File: config.mk
export PLATFORM = ihp-sg13g2
export DESIGN_NAME = load_store_unit_flat
export DESIGN_NICKNAME = d
export VERILOG_FILES = /design/src/rtl/lsu_pkg.sv /design/src/rtl/load_store_unit_if.sv /design/src/rtl/lsu_align.sv /design/src/rtl/load_store_unit.sv /design/src/flat_wrapper.sv
export SDC_FILE = /design/constraint.sdc
export NUM_CORES = 1
export LEC_CHECK = 0
export BUFFER_PORTS_ARGS = -buffer_cell sg13g2_buf_2
export CORE_ASPECT_RATIO = 1.5
export CORE_UTILIZATION = 35
export CTS_CLUSTER_DIAMETER = 120
export CTS_CLUSTER_SIZE = 8
export DETAILED_ROUTE_END_ITERATION = 12
export GPL_ROUTABILITY_DRIVEN = 0
export SLEW_MARGIN = 15
export SYNTH_ARGS = -nofsm -noshare
export SYNTH_HDL_FRONTEND = slang
export SYNTH_SLANG_ARGS = --single-unit
File: constraint.sdc
create_clock -name clk -period 1.3 [get_ports clk]
set_clock_uncertainty 0.15 [all_clocks]
set_input_delay 0.065 -clock clk [delete_from_list [all_inputs] [get_ports clk]]
set_output_delay 0.065 -clock clk [all_outputs]
set_load 0.01 [all_outputs]
File: src/rtl/lsu_pkg.sv
// lsu_pkg: funct3 codes, FSM states and access-size helper shared by the load/store unit
package lsu_pkg;
  typedef enum logic [2:0] {
    F3_LB  = 3'b000,
    F3_LH  = 3'b001,
    F3_LW  = 3'b010,
    F3_LD  = 3'b011,
    F3_LBU = 3'b100,
    F3_LHU = 3'b101,
    F3_LWU = 3'b110
  } f3_load_t;
  typedef enum logic [2:0] {
    F3_SB = 3'b000,
    F3_SH = 3'b001,
    F3_SW = 3'b010,
    F3_SD = 3'b011
  } f3_store_t;
  typedef enum logic [2:0] {IDLE, REQ0, WAIT0, REQ1, WAIT1, RESP} state_t;
  function automatic logic [3:0] size_bytes(input logic [2:0] funct3);
    return 4'd1 << funct3[1:0];
  endfunction
endpackage

File: src/rtl/load_store_unit_if.sv
// load_store_unit_if: valid/ready data-memory bus
// master (unit): drives mem_req_valid/mem_we/mem_addr/mem_wdata/mem_wmask, receives ready and response
// slave (memory): the reverse
interface load_store_unit_if #(parameter int XLEN = 32, parameter int ADDR_W = 32);
  logic              mem_req_valid;
  logic              mem_req_ready;
  logic              mem_we;
  logic [ADDR_W-1:0] mem_addr;
  logic [XLEN-1:0]   mem_wdata;
  logic [XLEN/8-1:0] mem_wmask;
  logic              mem_rsp_valid;
  logic [XLEN-1:0]   mem_rdata;
  logic              mem_rsp_err;
  modport master (output mem_req_valid, mem_we, mem_addr, mem_wdata, mem_wmask,
                  input mem_req_ready, mem_rsp_valid, mem_rdata, mem_rsp_err);
  modport slave (input mem_req_valid, mem_we, mem_addr, mem_wdata, mem_wmask,
                 output mem_req_ready, mem_rsp_valid, mem_rdata, mem_rsp_err);
endinterface

File: src/rtl/lsu_align.sv
// lsu_align: lane masks, lane-shifted store data and load extraction/extension for up to two beats
// in: off (byte offset in bus word), funct3, wdata, beat0/beat1 (captured read data)
// out: mask0/mask1, wdata0/wdata1 per beat, load_data (extended result)
module lsu_align import lsu_pkg::*; #(parameter int XLEN = 32) (
  input  logic [$clog2(XLEN/8)-1:0] off,
  input  logic [2:0]                funct3,
  input  logic [XLEN-1:0]           wdata,
  input  logic [XLEN-1:0]           beat0,
  input  logic [XLEN-1:0]           beat1,
  output logic [XLEN/8-1:0]         mask0,
  output logic [XLEN/8-1:0]         mask1,
  output logic [XLEN-1:0]           wdata0,
  output logic [XLEN-1:0]           wdata1,
  output logic [XLEN-1:0]           load_data
);
  localparam int B = XLEN / 8;
  logic [3:0]      size;
  logic [XLEN-1:0] raw, keep;
  logic            sign;
  assign size = size_bytes(funct3);
  // both beats are views of one double-width window; the upper half is the second beat
  assign {mask1, mask0} = (((2 * B)'(1) << size) - (2 * B)'(1)) << off;
  assign {wdata1, wdata0} = {{XLEN{1'b0}}, wdata} << {off, 3'b000};
  assign raw = XLEN'({beat1, beat0} >> {off, 3'b000});
  assign keep = ~({XLEN{1'b1}} << {size, 3'b000});
  // top kept bit is where keep has a 1 and keep>>1 has a 0
  assign sign = ~funct3[2] & |(raw & keep & ~(keep >> 1));
  assign load_data = (raw & keep) | ({XLEN{sign}} & ~keep);
endmodule

File: src/rtl/load_store_unit.sv
// load_store_unit: multi-cycle load/store unit between execute stage and a valid/ready memory bus
// req_*: request from execute (held until req_ready); resp_*: one-cycle completion with data/error
// mem: bus master port; boundary-crossing accesses take two beats when MISALIGN_SPLIT=1
module load_store_unit import lsu_pkg::*; #(
  parameter int XLEN           = 32,
  parameter int ADDR_W         = 32,
  parameter int MISALIGN_SPLIT = 1
) (
  input  logic              clk,
  input  logic              rst_n,
  input  logic              req_valid,
  output logic              req_ready,
  input  logic              req_store,
  input  logic [2:0]        req_funct3,
  input  logic [ADDR_W-1:0] req_addr,
  input  logic [XLEN-1:0]   req_wdata,
  output logic              resp_valid,
  output logic [XLEN-1:0]   resp_data,
  output logic              resp_err,
  load_store_unit_if.master mem
);
  localparam int B     = XLEN / 8;
  localparam int OFF_W = $clog2(B);
  state_t            state, state_nx;
  logic              r_store, r_cross, r_err;
  logic [2:0]        r_f3;
  logic [ADDR_W-1:0] r_addr, base;
  logic [XLEN-1:0]   r_wdata, beat0, beat1, wdata0, wdata1, load_data;
  logic [B-1:0]      mask0, mask1;
  logic              cross_in, illegal_in, reject_in, hi;
  assign cross_in = (5'(req_addr[OFF_W-1:0]) + 5'(size_bytes(req_funct3))) > 5'(B);
  assign illegal_in = req_funct3 == 3'b111 ||
                      (XLEN == 32 && (req_funct3 == F3_LD || req_funct3 == F3_LWU));
  assign reject_in = illegal_in || (cross_in && MISALIGN_SPLIT == 0);
  always_ff @(posedge clk or negedge rst_n)
    if (!rst_n) state <= IDLE;
    else state <= state_nx;
  always_comb begin
    state_nx = state;
    case (state)
      IDLE:    if (req_valid) state_nx = reject_in ? RESP : REQ0;
      REQ0:    if (mem.mem_req_ready) state_nx = WAIT0;
      WAIT0:   if (mem.mem_rsp_valid) state_nx = (mem.mem_rsp_err || !r_cross) ? RESP : REQ1;
      REQ1:    if (mem.mem_req_ready) state_nx = WAIT1;
      WAIT1:   if (mem.mem_rsp_valid) state_nx = RESP;
      default: state_nx = IDLE;
    endcase
  end
  always_ff @(posedge clk or negedge rst_n)
    if (!rst_n) begin
      r_store <= 1'b0;
      r_cross <= 1'b0;
      r_err   <= 1'b0;
      r_f3    <= '0;
      r_addr  <= '0;
      r_wdata <= '0;
      beat0   <= '0;
      beat1   <= '0;
    end else begin
      if (state == IDLE && req_valid) begin
        r_store <= req_store;
        r_cross <= cross_in;
        r_err   <= reject_in;
        r_f3    <= req_funct3;
        r_addr  <= req_addr;
        r_wdata <= req_wdata;
        beat0   <= '0;
        beat1   <= '0;
      end
      if (state == WAIT0 && mem.mem_rsp_valid) begin
        beat0 <= mem.mem_rdata;
        r_err <= mem.mem_rsp_err;
      end
      if (state == WAIT1 && mem.mem_rsp_valid) begin
        beat1 <= mem.mem_rdata;
        r_err <= mem.mem_rsp_err;
      end
    end
  lsu_align #(.XLEN(XLEN)) u_align (
    .off       (r_addr[OFF_W-1:0]),
    .funct3    (r_f3),
    .wdata     (r_wdata),
    .beat0     (beat0),
    .beat1     (beat1),
    .mask0     (mask0),
    .mask1     (mask1),
    .wdata0    (wdata0),
    .wdata1    (wdata1),
    .load_data (load_data)
  );
  assign hi = state == REQ1;
  assign base = {r_addr[ADDR_W-1:OFF_W], OFF_W'(0)};
  assign mem.mem_req_valid = state == REQ0 || state == REQ1;
  assign mem.mem_we = mem.mem_req_valid & r_store;
  assign mem.mem_addr = mem.mem_req_valid ? base + (hi ? ADDR_W'(B) : '0) : '0;
  assign mem.mem_wmask = mem.mem_req_valid ? (hi ? mask1 : mask0) : '0;
  assign mem.mem_wdata = mem.mem_req_valid ? (hi ? wdata1 : wdata0) : '0;
  assign req_ready = state == IDLE;
  assign resp_valid = state == RESP;
  assign resp_err = resp_valid & r_err;
  assign resp_data = (resp_valid && !r_err && !r_store) ? load_data : '0;
endmodule

File: src/flat_wrapper.sv
// flat-port wrapper written by rule: the top's interface ports become plain ports
module load_store_unit_flat import lsu_pkg::*;
#(
  parameter int XLEN           = 32,
  parameter int ADDR_W         = 32,
  parameter int MISALIGN_SPLIT = 1
)
  (clk, rst_n, req_valid, req_ready, req_store, req_funct3, req_addr, req_wdata, resp_valid, resp_data, resp_err, mem_mem_req_valid, mem_mem_we, mem_mem_addr, mem_mem_wdata, mem_mem_wmask, mem_mem_req_ready, mem_mem_rsp_valid, mem_mem_rdata, mem_mem_rsp_err);
  load_store_unit_if #(.XLEN(XLEN), .ADDR_W(ADDR_W)) mem_i ();
  input  logic clk;
  input  logic rst_n;
  input  logic req_valid;
  output logic req_ready;
  input  logic req_store;
  input  logic [2:0] req_funct3;
  input  logic [ADDR_W-1:0] req_addr;
  input  logic [XLEN-1:0] req_wdata;
  output logic resp_valid;
  output logic [XLEN-1:0] resp_data;
  output logic resp_err;
  output wire logic [$bits(mem_i.mem_req_valid)-1:0] mem_mem_req_valid;
  output wire logic [$bits(mem_i.mem_we)-1:0] mem_mem_we;
  output wire logic [$bits(mem_i.mem_addr)-1:0] mem_mem_addr;
  output wire logic [$bits(mem_i.mem_wdata)-1:0] mem_mem_wdata;
  output wire logic [$bits(mem_i.mem_wmask)-1:0] mem_mem_wmask;
  input wire logic [$bits(mem_i.mem_req_ready)-1:0] mem_mem_req_ready;
  input wire logic [$bits(mem_i.mem_rsp_valid)-1:0] mem_mem_rsp_valid;
  input wire logic [$bits(mem_i.mem_rdata)-1:0] mem_mem_rdata;
  input wire logic [$bits(mem_i.mem_rsp_err)-1:0] mem_mem_rsp_err;
  assign mem_mem_req_valid = mem_i.mem_req_valid;
  assign mem_mem_we = mem_i.mem_we;
  assign mem_mem_addr = mem_i.mem_addr;
  assign mem_mem_wdata = mem_i.mem_wdata;
  assign mem_mem_wmask = mem_i.mem_wmask;
  assign mem_i.mem_req_ready = mem_mem_req_ready;
  assign mem_i.mem_rsp_valid = mem_mem_rsp_valid;
  assign mem_i.mem_rdata = mem_mem_rdata;
  assign mem_i.mem_rsp_err = mem_mem_rsp_err;
  load_store_unit #(.XLEN(XLEN), .ADDR_W(ADDR_W), .MISALIGN_SPLIT(MISALIGN_SPLIT)) u_core (.clk(clk), .rst_n(rst_n), .req_valid(req_valid), .req_ready(req_ready), .req_store(req_store), .req_funct3(req_funct3), .req_addr(req_addr), .req_wdata(req_wdata), .resp_valid(resp_valid), .resp_data(resp_data), .resp_err(resp_err), .mem(mem_i));
endmodule
* After elaboration in Yosys (flattened, before gate mapping)
Index checks and enable logic that the tools add are counted.
** Cells by class
- Add/sub/neg operators :: 3
- Magnitude comparators :: 1
- Eq/ne operators :: 13
- Shift operators :: 7
- Mux-type cells :: 21
- Bitwise operators :: 11
- Reduce and logical (&&, ||, !) cells :: 18
** Operators with widths (number)
- $mux 32 :: 7
- $and 32x32->32 :: 3
- $not 32->32 :: 2
- $shl 32x5->64 :: 1
- $shr 64x5->32 :: 1
- $add 32x32->32 :: 1
- $not 31->32 :: 1
- $or 32x32->32 :: 1
- $reduce_or 32->1 :: 1
- $shl 32x7->32 const A :: 1
- $mux 3 :: 8
- $pmux 3 s5 :: 1
- $eq 3x3->1 const B :: 4
- $ne 2x2->1 const B :: 5
- $eq 3x2->1 const B :: 3
- $mux 4 :: 2
- $shl 1x2->4 const A :: 2
- $shl 1x4->8 const A :: 1
- $shl 8x2->8 :: 1
- $sub 8x2->8 const B :: 1
- $add 2x4->5 :: 1
- $gt 5x3->1 const B :: 1
- $logic_and 1x1->1 :: 5
- $reduce_and 5->1 :: 1
- 9 further kinds :: 19
** Word-level totals
- Bits in registers :: 137
- Output and inout port bits :: 105

* Longest topological paths before layout
Gate-level depths: netlist of the first run.
- Word-level depth :: 10
- Depth in mapped cells :: 8
- Depth with buffers taken out :: 6

* Cells and area by module
From an unflattened synthesis of the first run, not the netlist that was laid out.
** Second synthesis, totals
- Cells, all modules :: 996
- Area total of the unflattened synthesis :: 16187.7 µm²
** By module, submodules not included
- load_store_unit :: instances 1, cells an instance 725, area each 12593.7 µm²
- lsu_align :: instances 1, cells an instance 271, area each 3594.0 µm²

* Worst setup path before layout of the first run
OpenSTA, ideal clock, no wires.
- Path type :: register to output
- Start point :: register u_core.state[1]
- End point :: output port mem_mem_addr[20]
- Arrival :: 1145 ps
- Data required time :: 1085 ps
- Slack :: -60 ps
- Cell stages (with the launch flop) :: 9
- Cells stage by stage :: dfrbpq_1 -> buf_4 -> nand3b_1 -> buf_4 -> nor4_2 -> buf_2 -> nand4_1 -> xor2_1 -> nor2_1
** On the way
- Longest elaborated chain between the ends :: 4
- Elaborated cells on any way between the ends :: 6
** Ends and longest elaborated chain
- start: declaration :: RTL line load_store_unit.sv:24 : state_t state, state_nx;
- start signal: assignment :: RTL line load_store_unit.sv:37 : else state <= state_nx;
- $eq 3x2->1 :: RTL line load_store_unit.sv:91, load_store_unit.sv:93
- $mux 3 :: RTL line load_store_unit.sv:95 : assign mem.mem_addr = mem.mem_req_valid ? base + (hi ? ADDR_W'(B) : '0) : '0;
- $add 32x32->32 :: RTL line load_store_unit.sv:95
- $mux 32 (*) :: RTL line load_store_unit.sv:95
- end: declaration :: RTL line flat_wrapper.sv:23 : output wire logic [$bits(mem_i.mem_addr)-1:0] mem_mem_addr;
Mark *: on every way between the ends. The rest lies on a longest branch, timed or not.

* Worst setup path after layout of the first run
- Start point :: register u_core.state[1]
- End point :: output port mem_mem_addr[28]
The elaborated chain is that of the path after synthesis.

==> run summary, run 1 <==
Status -> complete, but fails checks
Violated checks -> max-fanout violations, negative setup slack
Clock Latency Late Sink -> 0.37 ns
VDD IR max -> 0.0120 V
Y dimension of the die -> 284 um
Cell area after synthesis -> 14500 um^2
Total Routing Usage GR -> 9.43%
DRC -> 0
Sequential area share after synthesis -> 43.7%
Final setup fails -> 229
Min Hold Slack -> 0.0980 ns
Max_cap viols -> 0
Num CTS Buffers -> 49
Most used DFF post-synth -> dfrbpq_1
Setup crit start kind -> flip-flop
Pre-antenna DRT Iters -> 4
First-pass GRT wire length -> 61900 um
Share of power burned in registers -> 34.3%
Worst Path Arrival -> 1.59 ns
PnR worst setup slack -> -0.505 ns
RSZ-0062 raised after global routing -> yes
Wire per inst -> 29.3 um
Core area -> 40700 um^2
Gr ovfl total -> 0
Pint -> 19.4 mW
NetSw -> 7.51 mW
Minimum clock period -> 1.80 ns
DR vias -> 8292
Share of layout cells above drive strength 1 -> 37.9%
Initial DRC Count -> 540
CP max FO -> 5
CTS tree -> done
CTS Sinks -> 129
Synth area leaders -> dfrbpq_1, mux2_1, mux4_1, o21ai_1, nand3_1
Setup CP Type -> reg -> out
P_leak -> 1280 nW
Final nets -> 1525
Largest net degree at the start of global routing -> 17
Synth-to-layout area growth -> 70.4%
Seq cells post-synth -> 129
Sw Ratio -> 27.9%
Num tapcells -> 0
Cells after synthesis -> 847
Chip width -> 201 um
Antenna Violating Nets Remaining -> 0
Final Cycle Share -> 139%
Syn Area/Cell -> 17.1 um^2
Final Max Tran Viols -> 0
Starting density of the core -> 35.6%
Worst-Margin Slew -> 0.250 ns
Vias in the first global route -> 8687
Port buffer count -> 208
Max-slew headroom -> 90.0%
CTS root buffer -> buf_8
Top cell type's share of synthesized area -> 43.7%
Worst EP required -> 1.09 ns
Reg clk slew, reported paths -> 0.03 ns
Max-fanout violation count -> 1
Die ar. -> 57100 um^2
Ant diodes -> 0
Most frequent cells after synthesis -> dfrbpq_1, mux2_1, o21ai_1
Initial antenna violation count -> 0
Max Freq -> 554 MHz
H-tree levels -> 5
Detail-routed via count per cell -> 5.85
HP Class -> in -> reg
Final Hold Fails -> 0
Most common cell in the netlist -> dfrbpq_1
Netlist cell types -> 30
Crit end category -> primary output
Synthesis warning total -> 1
Power per cell area -> 1090 nW/um^2
Row Count -> 65
Clock group share of total power -> 19.1%
Final wirelength -> 41600 um
Ports -> 211
Setup TNS -> -65.73 ns
Combinational power share -> 46.6%
CTS Buffer Depth -> 3
Cell taking the most area after synthesis -> dfrbpq_1
DP HPWL -> 30200 um
-- cell type report --
type                       instances  area (um^2)
timing repair buffer             599         8760
tie                                2         14.5
multi-input combinational        594         7750
clock buffer                      49         1500
fill                            1995        16000
sequential                       129         6330
inverter                          44          279
clock inverter                     1         5.44
-- what timing repair did --
item / in CTS / in global routing
pin swaps: 69 / 52
setup endpoints to repair: 215 / 231
resized for setup: 251 / 79
hold endpoints to repair: 145 / 0
gates cloned: 0 / 0
hold buffers: 105 / 0
setup buffers: 38 / 30
-- final timing paths --
| path | from | endpoint | slack [ns] | depth (start not counted) |
|---|---|---|---|---|
| setup / recovery | u_core.state[1]$_DFFE_PN0P_ | mem_mem_addr[28] | -0.50 | 8 |
| hold / removal | req_wdata[13] | u_core.r_wdata[13]$_DFFE_PN0P_ | 0.1 | 3 |
| min in group asynchronous | rst_n | u_core.r_wdata[10]$_DFFE_PN0P_ | 0.26 | 3 |
| setup reg to reg | u_core.state[1]$_DFFE_PN0P_ | u_core.beat0[12]$_DFFE_PN0P_ | -0.30 | 14 |
| max in group asynchronous | rst_n | u_core.r_addr[24]$_DFFE_PN0P_ | 0.18 | 6 |
| hold reg to reg | u_core.beat1[17]$_DFFE_PN0P_ | u_core.beat1[17]$_DFFE_PN0P_ | 0.15 | 2 |
-- state kept, by name, indices dropped and copies added (netlist names) --
register        count
u_core.beat0       32
u_core.r_addr      32
u_core.r_wdata     32
u_core.beat1       24
u_core.r_f3         3
u_core.state        3
u_core.r_cross      1
u_core.r_err        1
u_core.r_store      1
-- power groups by stage --
stage          Sequential, mW  Clock (mW)  Combinational (mW)
2_1_floorplan            8.87           0                5.84
3_3_place_gp             9.12           0                8.96
3_5_place_dp             9.19           0                9.06
4_1_cts                  9.17        5.17                11.7
5_1_grt                  9.41        5.36                13.3
6_report                 9.22        5.15                12.5
-- critical path, stage by stage, from the launching register on --
cell,delay (ns)
dfrbpq_2,0.19
nand3b_1,0.16
nor4_2,0.16
buf_2,0.15
nand4_1,0.14
buf_4,0.12
or3_1,0.14
a21oi_2,0.06
buf_2,0.09
-- routing by layer --
layer	vias up	part of all wire (%)	wire length, um	track usage (%)
Metal5	-	0.041	17	0
Metal4	5	2.4	999	0.220
Metal3	183	39	16100	13.2
Metal2	3819	59	24500	25.5
Metal1	4285	-	-	-
-- metrics by stage --
stage               power [mW]  setup slack [ns]  cell area [um^2]  std cells  utilization (%)
global route              28.1            -0.636             24600       1418             60.6
detailed placement        18.2            -0.164             18300       1208             45.0
global placement          18.1            -0.115             18300       1205             44.9
CTS                       26.0            -0.492             23900       1398             58.7
finish                    26.9            -0.505             24600       1418             60.6
floorplan                 14.7           -0.0525             14500        848                -
-- logic make-up (layout without fill, tap and decap cells) --
group,count (synthesis),count (layout),share of synthesized area (%)
multiplexers,141,141,21.5
other,1,2,0.0502
buffers and inverters,123,693,5.89
flip-flops,129,129,43.7
AO/OA/AOI/OAI,157,157,10.5
XOR/XNOR,21,21,2.11
AND/OR/NAND/NOR,275,275,16.3
-- cell usage in the layout, fill, tap and decap left out, types with 2 or more instances in the layout --
cell           instances
nor3_2                13
inv_1                 41
xnor2_1                5
buf_4                 10
o21ai_1               87
nor3_1                 3
buf_1                116
a22oi_1               27
xor2_1                16
or3_1                  7
buf_8                108
nor2b_2                5
a21oi_1                8
tielo                  2
mux2_1               113
or2_1                  2
nor2b_1                7
dfrbpq_1             124
nand2_2               24
nor4_2                 5
buf_2                248
dfrbpq_2               5
mux4_1                28
buf_16                61
and4_1                 2
nor2_2                28
nand2b_1               4
nor2_1                45
nand3_1               68
a21o_1                10
a21oi_2               24
inv_8                  3
and2_1                10
dlygate4sd3_1        105
nand2_1               36
nand4_1               13
(Power assumes the default switching activity.)
==> run 2: changes to the inputs <==
==> constraint.sdc (replaced) <==
create_clock -name clk -period 1.6 [get_ports clk]
set_clock_uncertainty 0.15 [all_clocks]
set_input_delay 0.08 -clock clk [delete_from_list [all_inputs] [get_ports clk]]
set_output_delay 0.08 -clock clk [all_outputs]
set_load 0.01 [all_outputs]
==> run summary, run 2 (synthesis gave the netlist of run 1 again) <==
Status -> complete, but fails checks
Violated checks -> max-fanout violations, negative setup slack
Pre-antenna DRT Iters -> 4 (unchanged)
Setup crit start kind -> flip-flop
Final setup fails -> 67 (-71%)
CTS Buffer Depth -> 3 (unchanged)
Row Count -> 65 (unchanged)
DP HPWL -> 29700 um (-1.6%)
Max_cap viols -> 0 (unchanged)
# placed instances -> 1132 (-6.3%)
Ant diodes -> 0 (unchanged)
Port buffer count -> 208 (unchanged)
Reg clk slew, reported paths -> 0.02 ns (about the same)
DRC -> 0 (unchanged)
DR vias -> 7984 (-3.7%)
Fin util -> 53.4% (-7.2 points)
Share of layout cells above drive strength 1 -> 32.5% (-5.3 points)
Gr ovfl total -> 0 (unchanged)
Final Cycle Share -> 113%
Minimum clock period -> 1.81 ns
Vias in the first global route -> 8309 (-4.4%)
Commonest non-fill, non-tap cell in the layout -> buf_2
CTS root buffer -> buf_8
Final nets -> 1441 (-5.5%)
Crit end category -> primary output
Largest net degree at the start of global routing -> 17 (unchanged)
Antenna Violating Nets Remaining -> 0 (unchanged)
HP Class -> in -> reg
Final wirelength -> 39200 um (-5.7%)
Largest regs -> u_core.beat0: 32 flops, u_core.r_addr: 32 flops, u_core.r_wdata: 32 flops
Fin cells -> 1334 (-5.9%)
Core area -> 40700 um^2 (unchanged)
Starting density of the core -> 35.6% (unchanged)
Max-fanout violation count -> 1 (unchanged)
Setup CP Type -> reg -> out
Worst Path Arrival -> 1.58 ns (about the same)
Reg2reg setup slack -> 0.09 ns (+0.39 ns)
First-pass GRT wire length -> 58400 um (-5.7%)
Worst-Margin Slew -> 0.238 ns (-0.0113 ns)
Max Freq -> 551 MHz
Final Max Tran Viols -> 0 (unchanged)
Worst EP required -> 1.37 ns (+0.28 ns)
Max-slew headroom -> 90.5% (+0.45 points)
P_leak -> 1380 nW (+8.0%)
Initial DRC Count -> 536 (-0.74%)
Chip width -> 201 um (unchanged)
Ports -> 211 (unchanged)
RSZ-0062 raised after global routing -> yes
Initial antenna violation count -> 0 (unchanged)
Num tapcells -> 0 (unchanged)
VDD IR max -> 0.0335 V (+180%)
Wire per inst -> 29.4 um (+0.25%)
H-tree levels -> 5 (unchanged)
Cell area after layout -> 21700 um^2 (-12%)
Num CTS Buffers -> 49 (unchanged)
Post-DP Area -> 17100 um^2 (-6.6%)
Most frequent cells in the layout -> buf_2, dfrbpq_1, mux2_1, buf_1, dlygate4sd3_1
CTS Sinks -> 129 (unchanged)
Clock Latency Late Sink -> 0.37 ns (about the same)
Y dimension of the die -> 284 um (unchanged)
Final Hold Fails -> 0 (unchanged)
PnR worst setup slack -> -0.213 ns (+0.292 ns)
CTS tree -> done
Die ar. -> 57100 um^2 (unchanged)
Detail-routed via count per cell -> 5.99 (+2.3%)
Setup TNS -> -6.65 ns (+59.08 ns)
Synth-to-layout area growth -> 50.0%
Total Routing Usage GR -> 8.97% (-0.45 points)
Power per cell area -> 893 nW/um^2 (-18%)
CP max FO -> 6 (+1)
## run 2: area by class of cell
type | instances | area [um^2]
sequential | 129 | 6340
tie | 2 | 14.5
clock inverter | 1 | 5.44
multi-input combinational | 594 | 7630
clock buffer | 49 | 1500
fill | 2216 | 19000
inverter | 44 | 256
timing repair buffer | 515 | 5950
## run 2: stage by stage
step,worst slack (ns),hold WS (ns),power [mW]
after floorplan,0.225,0.0270,11.9
after global routing,-0.367,0.0744,20.3
after CTS,-0.236,0.0803,19.0
after detailed placement,0.0429,0.109,14.0
final,-0.213,0.106,19.4
after global placement,0.0694,0.107,13.9
## run 2: path summary, 6_finish.rpt
path	startpoint	endpoint	cells after the start
setup / recovery	u_core.r_addr[6]$_DFFE_PN0P_	mem_mem_addr[25]	9
setup reg to reg	u_core.state[2]$_DFFE_PN0P_	u_core.beat0[9]$_DFFE_PN0P_	12
hold reg to reg	u_core.beat0[2]$_DFFE_PN0P_	u_core.beat0[2]$_DFFE_PN0P_	2
hold / removal	mem_mem_rdata[30]	u_core.beat0[30]$_DFFE_PN0P_	4
max in group asynchronous	rst_n	u_core.beat0[3]$_DFFE_PN0P_	4
min in group asynchronous	rst_n	u_core.r_addr[21]$_DFFE_PN0P_	3
## run 2: where the power goes
group	switching (mW)	internal (mW)	total (mW)
clock network	1.23	2.96	4.19
registers	0.966	6.62	7.58
logic	3.34	4.26	7.60
total	5.53	13.8	19.4
## run 2: per-layer routing
layer / up-vias / wire length [um] / global-route usage, %
Metal5: - / 0 / 0
Metal4: 0 / 751 / 0.0304
Metal2: 3759 / 22700 / 24.0
Metal1: 4100 / - / -
Metal3: 125 / 15800 / 12.9
## run 2: worst max-delay path: stages (launching register included)
cell and delay [ns]:
dfrbpq_2 0.19, nand4_1 0.16, nor4_2 0.16, buf_1 0.12, nand3_1 0.09, buf_2 0.13
buf_1 0.08, o21ai_1 0.10, a21oi_2 0.08, buf_2 0.10
## run 2: what timing repair did
| action | 4_1_cts | 5_1_grt |
|---|---|---|
| pin swaps | 39 | 19 |
| endpoints found under the hold margin | 136 | 0 |
| setup buffers | 35 | 18 |
| endpoints found under the setup margin | 95 | 173 |
| gates resized for setup | 134 | 75 |
| hold buffers | 105 | 0 |
==> run 3: changes to the inputs <==
--- a/config.mk
+++ b/config.mk
@@ -8,6 +8,7 @@
 export BUFFER_PORTS_ARGS = -buffer_cell sg13g2_buf_2
 export CORE_ASPECT_RATIO = 1.5
 export CORE_UTILIZATION = 35
+export CTS_BUF_LIST = sg13g2_buf_16
 export CTS_CLUSTER_DIAMETER = 120
 export CTS_CLUSTER_SIZE = 8
 export DETAILED_ROUTE_END_ITERATION = 12
==> run summary, run 3 (synthesis gave the netlist of run 1 again) <==
Antenna Violating Nets Remaining -> 0 (unchanged)
Row Count -> 65 (unchanged)
Share of layout cells above drive strength 1 -> 32.1% (-0.39 points)
H-tree levels -> 5 (unchanged)
P_leak -> 1350 nW (-1.9%)
Ports -> 211 (unchanged)
Initial DRC Count -> 606 (+13%)
Metal2 Resource Use GR -> 24.3% (+0.35 points)
Largest regs -> u_core.beat0: 32 flops, u_core.r_addr: 32 flops, u_core.r_wdata: 32 flops
RR Startpoint -> u_core.state[2]$_DFFE_PN0P_
Crit path to -> mem_mem_addr[23]
Critical path startpoint -> u_core.r_addr[6]$_DFFE_PN0P_
# placed instances -> 1132 (unchanged)
Status -> complete, but fails checks
Fin util -> 55.7% (+2.4 points)
Final nets -> 1454 (+0.90%)
Most frequent cells in the layout -> buf_2, buf_1, dfrbpq_1
Violated checks -> max-fanout violations, negative setup slack
GR Util Metal3 -> 12.7% (-0.15 points)
Total Routing Usage GR -> 9.03% (+0.058 points)
Num tapcells -> 0 (unchanged)
Num CTS Buffers -> 49 (unchanged)
Max_cap viols -> 0 (unchanged)
RSZ-0062 raised after global routing -> yes
HP Class -> in -> async
Gr ovfl total -> 0 (unchanged)
CTS root buffer -> buf_16
Clock Latency Late Sink -> 0.29 ns (-0.08 ns)
Reg clk slew, reported paths -> 0.02 ns (about the same)
Max-fanout violation count -> 1 (unchanged)
Final Max Tran Viols -> 0 (unchanged)
VDD IR max -> 0.0113 V (-66%)
Initial antenna violation count -> 0 (unchanged)
Final Cycle Share -> 113% (-0.77 points)
Final setup fails -> 56 (-16%)
DP HPWL -> 29700 um (unchanged)
Ant diodes -> 0 (unchanged)
Fin cells -> 1347 (+0.97%)
Final wirelength -> 40200 um (+2.3%)
Minimum clock period -> 1.80 ns (-0.0122 ns)
DRC -> 0 (unchanged)
Vias in the first global route -> 8274 (-0.42%)
Max-slew headroom -> 89.9% (-0.57 points)
Detail-routed via count per cell -> 6.01 (+0.40%)
DR vias -> 8094 (+1.4%)
CP max FO -> 4 (-2)
Crit end category -> primary output
CTS tree -> done
Metal4 Usage GRT -> 0.129% (+0.099 points)
Wire per inst -> 29.8 um (+1.3%)
Reg2reg path depth -> 10 (-2)
Die ar. -> 57100 um^2 (unchanged)
Reg2reg setup slack -> 0.07 ns (-0.02 ns)
PnR worst setup slack -> -0.201 ns (+0.0122 ns)
Setup CP Type -> reg -> out
CTS Buffer Depth -> 3 (unchanged)
Worst EP required -> 1.37 ns (about the same)
Chip width -> 201 um (unchanged)
Y dimension of the die -> 284 um (unchanged)
Port buffer count -> 208 (unchanged)
Commonest non-fill, non-tap cell in the layout -> buf_2
Largest net degree at the start of global routing -> 17 (unchanged)
Max Freq -> 555 MHz (+0.68%)
Power, Total -> 21.3 mW (+9.9%)
Power per cell area -> 939 nW/um^2 (+5.2%)
Pre-antenna DRT Iters -> 5 (+1)
Worst-Margin Slew -> 0.253 ns (+0.0144 ns)
GRT busiest layer -> Metal2
First-pass GRT wire length -> 58800 um (+0.68%)
Starting density of the core -> 35.6% (unchanged)
Core area -> 40700 um^2 (unchanged)
CTS Sinks -> 129 (unchanged)
Worst Path Arrival -> 1.57 ns (about the same)
Final Hold Fails -> 0 (unchanged)
Pre-CTS WS -> 0.0429 ns (unchanged)
Worst reg2reg endpoint -> u_core.r_addr[18]$_DFFE_PN0P_
Synth-to-layout area growth -> 56.7%
Setup crit start kind -> flip-flop
==> run 3: timing repair <==
action,4_1_cts,5_1_grt
setup buffers,42,33
setup endpoints to repair,93,195
pin swaps,29,39
hold buffers,103,0
hold endpoints to repair,129,0
resized for setup,108,105
==> run 3: worst min path at each step <==
stage	from	end	slack, ns	cells past startpoint
global placement	mem_mem_rdata[28]	u_core.beat0[28]$_DFFE_PN0P_	0.11	3
CTS	rst_n	u_core.r_wdata[12]$_DFFE_PN0P_	0.01	2
floorplan	rst_n	u_core.beat0[0]$_DFFE_PN0P_	0.03	0
finish	rst_n	u_core.r_addr[21]$_DFFE_PN0P_	0.05	2
detailed placement	mem_mem_rdata[29]	u_core.beat0[29]$_DFFE_PN0P_	0.11	3
global route	rst_n	u_core.r_addr[9]$_DFFE_PN0P_	0.04	2
==> run 3: cell type report <==
| class | instances | area [um^2] |
|---|---|---|
| Fill cell | 2129 | 18000 |
| Sequential cell | 129 | 6340 |
| Clock inverter | 1 | 5.44 |
| Multi-Input combinational cell | 594 | 7600 |
| Tie cell | 2 | 14.5 |
| Timing Repair Buffer | 528 | 6230 |
| Clock buffer | 49 | 2220 |
| Inverter | 44 | 261 |
==> run 3: per-layer routing <==
| metal | routed length (um) | vias up |
|---|---|---|
| Metal4 | 1160 | 0 |
| Metal1 | - | 4134 |
| Metal3 | 16000 | 171 |
| Metal2 | 23000 | 3789 |
| Metal5 | 0 | - |
==> run 3: worst max-delay path, stage by stage, from the launching register on <==
cell and delay, ns:
dfrbpq_2 0.19, nand4_1 0.17, nor4_2 0.20, buf_2 0.16, nand4_1 0.14, buf_2 0.12
o21ai_1 0.11, a21oi_1 0.10, buf_2 0.10
==> run 3: stage by stage <==
step | hold slack [ns] | setup TNS [ns] | instance area [um^2]
floorplan | 0.0270 | 0 | 14500
global placement | 0.107 | 0 | 17100
detailed placement | 0.109 | 0 | 17100
CTS | 0.0144 | -3.25 | 21900
global route | 0.0397 | -13.27 | 22700
finish | 0.0478 | -5.88 | 22700
==> run 3: power by group <==
part	switching [mW]	total, mW	internal, mW
clock	1.48	5.91	4.43
sequential	0.949	7.57	6.62
combinational	3.41	7.82	4.41
total	5.84	21.3	15.5
